===== src/rtl/divide.sv =====
// rtl/divide.sv - sequential 16-by-8 unsigned restoring divider, one quotient bit per clock
module divide (
  input  logic        clk,
  input  logic        reset,
  input  logic        start,
  input  logic [15:0] dividend,
  input  logic [7:0]  divisor,
  output logic [15:0] quot,
  output logic [7:0]  rem,
  output logic        ready,
  output logic        busy,
  output logic        div_by_zero
);

  typedef enum logic [1:0] {
    S_IDLE = 2'd0,
    S_RUN  = 2'd1,
    S_DONE = 2'd2
  } state_t;

  state_t      state_q, state_d;
  logic [15:0] q_q, q_d;        // dividend shifts out the top, quotient bits shift in the bottom
  logic [8:0]  r_q, r_d;        // partial remainder
  logic [7:0]  d_q, d_d;        // captured divisor
  logic [3:0]  cnt_q, cnt_d;    // iteration index 0..15
  logic [15:0] quot_q, quot_d;
  logic [7:0]  rem_q, rem_d;
  logic        dbz_q, dbz_d;

  // Trial value for this iteration: remainder shifted left with the next dividend bit.
  // Kept one bit wider than R so the compare never truncates.
  logic [9:0]  trial;
  logic        qbit;

  // State and datapath registers; reset clears everything and abandons any operation
  always_ff @(posedge clk) begin
    if (reset) begin
      state_q <= S_IDLE;
      q_q     <= '0;
      r_q     <= '0;
      d_q     <= '0;
      cnt_q   <= '0;
      quot_q  <= '0;
      rem_q   <= '0;
      dbz_q   <= 1'b0;
    end else begin
      state_q <= state_d;
      q_q     <= q_d;
      r_q     <= r_d;
      d_q     <= d_d;
      cnt_q   <= cnt_d;
      quot_q  <= quot_d;
      rem_q   <= rem_d;
      dbz_q   <= dbz_d;
    end
  end

  // Next-state and datapath: load on start, one restoring step per RUN cycle
  always_comb begin
    state_d = state_q;
    q_d     = q_q;
    r_d     = r_q;
    d_d     = d_q;
    cnt_d   = cnt_q;
    quot_d  = quot_q;
    rem_d   = rem_q;
    dbz_d   = dbz_q;
    trial   = {r_q, q_q[15]};
    qbit    = 1'b0;

    case (state_q)
      S_IDLE, S_DONE: begin
        if (start) begin
          if (divisor != 8'd0) begin
            q_d     = dividend;
            d_d     = divisor;
            r_d     = '0;
            cnt_d   = '0;
            dbz_d   = 1'b0;
            state_d = S_RUN;
          end else begin
            // Divide by zero resolves immediately with a saturated quotient
            quot_d  = 16'hFFFF;
            rem_d   = dividend[7:0];
            dbz_d   = 1'b1;
            state_d = S_DONE;
          end
        end
      end
      S_RUN: begin
        if (trial >= {2'b00, d_q}) begin
          r_d  = trial[8:0] - {1'b0, d_q};
          qbit = 1'b1;
        end else begin
          r_d  = trial[8:0];
        end
        q_d   = {q_q[14:0], qbit};
        cnt_d = cnt_q + 4'd1;
        if (cnt_q == 4'd15) begin
          quot_d  = {q_q[14:0], qbit};
          rem_d   = r_d[7:0];
          state_d = S_DONE;
        end
      end
      default: state_d = S_IDLE;
    endcase
  end

  assign quot        = quot_q;
  assign rem         = rem_q;
  assign ready       = (state_q == S_DONE);
  assign busy        = (state_q == S_RUN);
  assign div_by_zero = dbz_q;

endmodule


===== config.mk =====
export PLATFORM = ihp-sg13g2
export DESIGN_NAME = divide
export DESIGN_NICKNAME = d
export VERILOG_FILES = /design/src/rtl/divide.sv
export SDC_FILE = /design/constraint.sdc
export NUM_CORES = 1
export LEC_CHECK = 0
export BUFFER_PORTS_ARGS = -buffer_cell sg13g2_buf_1
export CAP_MARGIN = 20
export CORE_ASPECT_RATIO = 1.5
export CORE_MARGIN = 20
export CORE_UTILIZATION = 40
export CTS_CLUSTER_SIZE = 7
export DETAILED_ROUTE_END_ITERATION = 10
export PLACE_DENSITY = 0.6
export SLEW_MARGIN = 20
export SYNTH_ARGS = -nofsm -noshare
export SYNTH_HDL_FRONTEND = slang
export SYNTH_SLANG_ARGS = --single-unit

===== constraint.sdc =====
create_clock -name clk -period 2.1 [get_ports clk]
set_input_delay 0.42 -clock clk [delete_from_list [all_inputs] [get_ports clk]]
set_output_delay 0.42 -clock clk [all_outputs]
set_load 0.05 [all_outputs]

==> impl_metrics.toml, run 1 <==
[clock_network]
cts.repair.resized = 0
clockBufferDepth = 2
numClockSinks = 64
clock_latency_ns = 0.29
clkTransAtPathRegs_ns = 0.03
cts-root-buf = "buf_8"
cts_setup_buffers = 0
cts_buffers = 17
cts_hold_buffers = 0
cts_tree = "built"
cts_max_level = 4

[sta]
finalClockSkew_ns = 0.00479
setup-violations-final = 0
rsz0062_at_grt = "false"
hold_viol_final = 0
drv_slew = 0
period_share_pct = 90.6
fanout_violations = 1
tns_ns = 0
slew_headroom_pct = 85.2
timing.hold.ws_ns = 0.297
worstMarginPinSlew_ns = 0.371
finalCriticalPeriod_ns = 1.90
fmax_mhz = 525

[floorplan]
initial_utilization_pct = 41.0
die_h_um = 202
die_area_um2 = 30000
ios = 54
num_tap_cells = 0
fp-row-count = 42
coreArea_um2 = 17100
fp.dieW_um = 148

[synthesis]
ys_seq_area_share_pct = 44.6
avgSynthCellArea_um2 = 14.0
ys_ff_latch = 64
synth_flop_cell = "dfrbpq_1"
synth.distinct_cells = 32
synth-warning-count = 1
syn-instance-count = 502
syn_area_um2 = 7040

[critical_path]
r2r_slack_ns = 0.20
crit_buf_inv = 1
cp.required_ns = 2.27
cp_slowest_cell = "nor4_2"
critical_path_class = "reg2reg"
endpoint_kind = "flip-flop"
crit_path_frequent_cell = "and4_1"
worstPathArrival_ns = 2.08
path_cells = "nand2b_1, a221oi_1, o21ai_1, and4_1, nor4_2, buf_2, nand3b_1, and4_1"
slowest_delay_ns = 0.34
cp-start-kind = "flip-flop"
crit_family = "simple AND/OR/NAND/NOR gates"
crit_fanout = 7

[route]
dr_wl_metal3_um = 5780
drt-metal2-wl_um = 8400
drt_first_pass_iters = 4
viasPerCell = 5.67
ant_nets = 0
first_iter_violations = 242
wl_um = 14800
dr_total_vias = 3656
wl_per_cell_um = 23.0
route.metal4.wl_um = 667
route.detailed.drc = 0

[layout]
syn_to_final_growth_pct = 23.2
fin_util_pct = 50.6
antennaDiodeCount = 0
nets = 674
drive_gt1_share_pct = 3.88

[global_routing]
grt-ovfl-total = 0
grt_usage_pct = 6.95
grt_pass1_wl_um = 23200
antenna_found_initial = 0
grt_max_degree = 17
grt_pass1_vias = 3638

[placed_design]
gp_congestion = 0.502
hpwlAfterDp_um = 12000
io_buffers = 53

[run_status]
violations = "fanout limit"
status = "finished with violations"

[power]
cellLeakagePower_nw = 566
vdd_drop_max_mv = 5.71
power.density_nw_per_um2 = 424

[flow_run]
cap_violations = 0

[worst_hold_path]
hold_class = "reg2reg"
power by group:
| part | internal, W | switching, W |
|---|---|---|
| Combinational | 0.000145 | 0.000222 |
| Sequential | 0.00171 | 0.0000285 |
| Clock | 0.00114 | 0.000437 |
| Total | 0.00299 | 0.000688 |
cell type report:
cell class,count,area [um^2]
fill,1035,8480
multi-input combinational,379,3430
sequential,64,3140
timing repair buffer,104,793
clock buffer,17,749
tie,64,464
inverter,17,92.5
placed cells by master (no fill, tap or decap), types with 8 or more instances in the layout:
cell type / synthesis / final
a21oi_1: 60 / 60
and4_1: 8 / 8
buf_1: 32 / 99
buf_16: 0 / 16
dfrbpq_1: 64 / 64
inv_1: 17 / 17
nand2_1: 72 / 72
nand2b_1: 18 / 18
nand3_1: 12 / 12
nor2_1: 76 / 76
nor2b_1: 11 / 11
nor3_1: 41 / 41
nor4_1: 13 / 13
o21ai_1: 17 / 17
tiehi: 1 / 64
flip-flops by register name (all words and copies together) (netlist names):
name,cells
cnt_q,4
d_q,8
div_by_zero,1
q_q,16
quot,16
r_q,9
rem,8
state_q,2
cell families after synthesis:
| kind of cell | after synthesis | share of synthesized area, % |
|---|---|---|
| simple gates | 275 | 33.5 |
| compound gates | 96 | 13.4 |
| flops | 64 | 44.6 |
| buf+inv | 58 | 6.55 |
| xor+xnor | 4 | 0.825 |
| mux | 4 | 1.03 |
| other cells | 1 | 0.103 |
per-layer routing:
| metal | share of wire (%) | up-vias | GRT usage [%] |
|---|---|---|---|
| Metal3 | 39 | 75 | 9.63 |
| Metal4 | 4.5 | 0 | 0.272 |
| Metal5 | 0 | - | 0 |
| Metal1 | - | 1989 | - |
| Metal2 | 57 | 1592 | 19.0 |
final timing paths:
path / cells after the start / endpoint / startpoint
min: 2 / div_by_zero$_SDFFE_PP0P_ / div_by_zero$_SDFFE_PP0P_
max: 8 / rem[1]$_SDFFE_PP0P_ / d_q[1]$_SDFFE_PP0P_
min reg2reg: 2 / div_by_zero$_SDFFE_PP0P_ / div_by_zero$_SDFFE_PP0P_
max reg2reg: 8 / rem[1]$_SDFFE_PP0P_ / d_q[1]$_SDFFE_PP0P_
Yosys cell counts, types with 2 or more instances:
master	instances	share of area (%)
a21o_1	6	1.1
a21oi_1	60	7.7
a221oi_1	6	1.2
a22oi_1	6	0.93
and2_1	5	0.64
and3_1	3	0.54
and4_1	8	1.7
buf_1	32	3.3
buf_2	4	0.52
buf_4	2	0.41
buf_8	3	1.0
dfrbpq_1	64	45
inv_1	17	1.3
mux2_1	4	1.0
nand2_1	72	7.4
nand2b_1	18	2.3
nand3_1	12	1.5
nand3b_1	4	0.72
nand4_1	5	0.77
nor2_1	76	7.8
nor2b_1	11	1.4
nor3_1	41	5.3
nor4_1	13	2.0
o21ai_1	17	2.2
or2_1	2	0.26
or4_1	3	0.62
xnor2_1	3	0.62
worst register-to-register path, stage delays in order, from the launching register on:
cell	delay, ns
dfrbpq_1	0.20
nand2b_1	0.11
a221oi_1	0.26
o21ai_1	0.26
and4_1	0.16
nor4_2	0.34
buf_2	0.21
nand3b_1	0.09
and4_1	0.15
metrics by stage:
step	setup WS (ns)	power, W	instance area, um^2	cells
after floorplan	0.551	0.00202	7490	565
final	0.196	0.00368	8670	645
after global placement	0.273	0.00211	7920	628
after CTS	0.213	0.00370	8670	645
after global routing	0.0596	0.00380	8670	645
after detailed placement	0.236	0.00211	7920	628
No activity file was read; power rests on OpenSTA's default activity.
==> run 2: changes to the inputs <==
--- a/config.mk
+++ b/config.mk
@@ -11,8 +11,8 @@
 export CORE_MARGIN = 20
 export CORE_UTILIZATION = 40
+export CTS_BUF_LIST = sg13g2_buf_16
 export CTS_CLUSTER_SIZE = 7
 export DETAILED_ROUTE_END_ITERATION = 10
 export PLACE_DENSITY = 0.6
-export SLEW_MARGIN = 20
 export SYNTH_ARGS = -nofsm -noshare
 export SYNTH_HDL_FRONTEND = slang
==> constraint.sdc (replaced) <==
create_clock -name clk -period 2.1 [get_ports clk]
set_input_delay 0.315 -clock clk [delete_from_list [all_inputs] [get_ports clk]]
set_output_delay 0.315 -clock clk [all_outputs]
set_load 0.05 [all_outputs]
==> run 2 against run 1 <==
Compared with the run above:
- the flow still finishes with violations (fanout limit)
- sequential power is essentially flat
- combinational power is 6.5% lower
- sequential share of layout area up 0.24 points
- critical path type unchanged
- die area is the same
- clock power is essentially flat
- register-to-register slack got worse by 0.02 ns
- global-route usage fell by 0.14 points
- via count decreased by 1.2%
- routed wire length is 2.0% lower
==> impl_metrics.toml, run 2 (synthesis results as in run 1) <==
[power]
cellLeakagePower_nw = 568
clkPwrFrac_pct = 43.4
power.switching_w = 0.000675
total_power_w = 0.00367
power_frac_seq_pct = 47.2
p_int_w = 0.00300
power_frac_comb_pct = 9.3
power.density_nw_per_um2 = 427
sw_frac_of_total_pct = 18.4
vdd_drop_max_mv = 4.87

[route]
wl_per_cell_um = 22.8
ant_nets = 0
drt_first_pass_iters = 4
route.detailed.drc = 0
wl_um = 14500
first_iter_violations = 197
viasPerCell = 5.65
dr_total_vias = 3612

[worst_hold_path]
holdPathStages = 3
worstHoldStart = "divisor[5]"
min_to = "d_q[5]$_SDFFE_PP0P_"
hold_class = "in2reg"

[layout]
seqCellArea_um2 = 3140
final_cell_mix = "buf_1 (97), nor2_1 (76), nand2_1 (72)"
antennaDiodeCount = 0
multi_input_area_um2 = 3430
syn_to_final_growth_pct = 22.4
nets = 668
drive_gt1_share_pct = 3.29
num-fill-cells = 1037
layout_commonest_cell = "buf_1"

[critical_path]
critical_path_class = "reg2reg"
rr_startpoint = "d_q[0]$_SDFFE_PP0P_"
crit_buf_inv = 1
crit_fanout = 7
r2r_slack_ns = 0.18
reg2regPathDepth = 8
reg2reg_to = "rem[1]$_SDFFE_PP0P_"
cp.required_ns = 2.19
crit_path_frequent_cell = "and4_1"
crit_family = "simple AND/OR/NAND/NOR gates"
path_cells = "nor2b_2, a221oi_1, o21ai_1, and4_1, nor4_2, buf_1, nand3b_1, and4_1"
endpoint_kind = "flip-flop"
slowest_delay_ns = 0.33
cp_slowest_cell = "a221oi_1"
cp-start-kind = "flip-flop"
worstPathArrival_ns = 2.02

[global_routing]
grt_max_degree = 17
grt_usage_pct = 6.81
antenna_found_initial = 0
grt_pass1_wl_um = 23200
grt_pass1_vias = 3622
grt-ovfl-total = 0

[clock_network]
cts_hold_buffers = 0
cts-root-buf = "buf_16"
cts_setup_buffers = 0
clock_latency_ns = 0.22
cts_tree = "built"
clockBufferDepth = 2
cts_max_level = 4
cts_buffers = 17
numClockSinks = 64
cts.repair.resized = 0
clkTransAtPathRegs_ns = 0.02

[placed_design]
gp_congestion = 0.502
hpwlAfterDp_um = 11600
io_buffers = 53

[floorplan]
num_tap_cells = 0
fp-row-count = 42
fp.dieW_um = 148
ios = 54
die_area_um2 = 30000
coreArea_um2 = 17100
initial_utilization_pct = 41.0
die_h_um = 202

[sta]
slew_headroom_pct = 85.5
finalCriticalPeriod_ns = 1.92
fmax_mhz = 520
setup-violations-final = 0
tns_ns = 0
worstMarginPinSlew_ns = 0.365
fanout_violations = 1
rsz0062_at_grt = "false"
drv_slew = 0
finalClockSkew_ns = 0.0166
period_share_pct = 91.6
hold_viol_final = 0

[flow_run]
cap_violations = 0

[run_status]
status = "finished with violations"
violations = "fanout limit"
run 2: changes by cell type in the layout (fill, tap and decap cells not counted):
cell,previous run,this run
buf_8,3,0
buf_1,99,97
buf_2,3,1
buf_16,16,17
run 2: how the worst max path moves through the flow:
| stage | start | end | slack (ns) | depth (start not counted) |
|---|---|---|---|---|
| floorplan | d_q[0]$_SDFFE_PP0P_ | rem[1]$_SDFFE_PP0P_ | 0.55 | 10 |
| global placement | d_q[0]$_SDFFE_PP0P_ | rem[1]$_SDFFE_PP0P_ | 0.25 | 8 |
| detailed placement | d_q[0]$_SDFFE_PP0P_ | rem[1]$_SDFFE_PP0P_ | 0.18 | 8 |
| CTS | d_q[0]$_SDFFE_PP0P_ | rem[1]$_SDFFE_PP0P_ | 0.18 | 8 |
| global route | r_q[1]$_SDFFE_PP0P_ | rem[3]$_SDFFE_PP0P_ | 0.02 | 8 |
| finish | d_q[0]$_SDFFE_PP0P_ | rem[1]$_SDFFE_PP0P_ | 0.18 | 8 |
run 2: metal layers:
metal	GRT usage, %	vias to the layer above	wire (um)
Metal1	-	1976	-
Metal2	18.5	1582	8590
Metal3	9.69	54	5760
Metal4	0	0	193
Metal5	0	-	0
run 2: worst reg2reg max path, stage delays in order (launching register included):
cell and delay, ns:
dfrbpq_1 0.20, nor2b_2 0.12, a221oi_1 0.33, o21ai_1 0.27, and4_1 0.16, nor4_2 0.27
buf_1 0.20, nand3b_1 0.10, and4_1 0.16
run 2: power by group through the flow:
stage                     Clock [W]  Sequential, W  Combinational (W)
after floorplan                   0        0.00174           0.000282
after global placement            0        0.00175           0.000334
after detailed placement          0        0.00175           0.000339
after CTS                   0.00162        0.00174           0.000341
after global routing        0.00167        0.00174           0.000383
final                       0.00160        0.00174           0.000343
run 2: cell type report:
cell class | instances | share of cell area, %
Multi-Input combinational cell | 379 | 39.9
Inverter | 17 | 1.07
Tie cell | 64 | 5.40
Clock buffer | 17 | 8.96
Sequential cell | 64 | 36.4
Timing Repair Buffer | 98 | 8.28
run 2: per-stage QoR:
step | area [um^2] | util [%] | instances | worst slack, ns | hold WS, ns
4_1_cts | 8610 | 50.2 | 639 | 0.178 | 0.273
3_3_place_gp | 7840 | 45.7 | 622 | 0.248 | 0.298
2_1_floorplan | 7490 | - | 565 | 0.551 | 0.295
5_1_grt | 8610 | 50.2 | 639 | 0.0171 | 0.297
3_5_place_dp | 7840 | 45.7 | 622 | 0.181 | 0.307
6_report | 8610 | 50.2 | 639 | 0.176 | 0.292
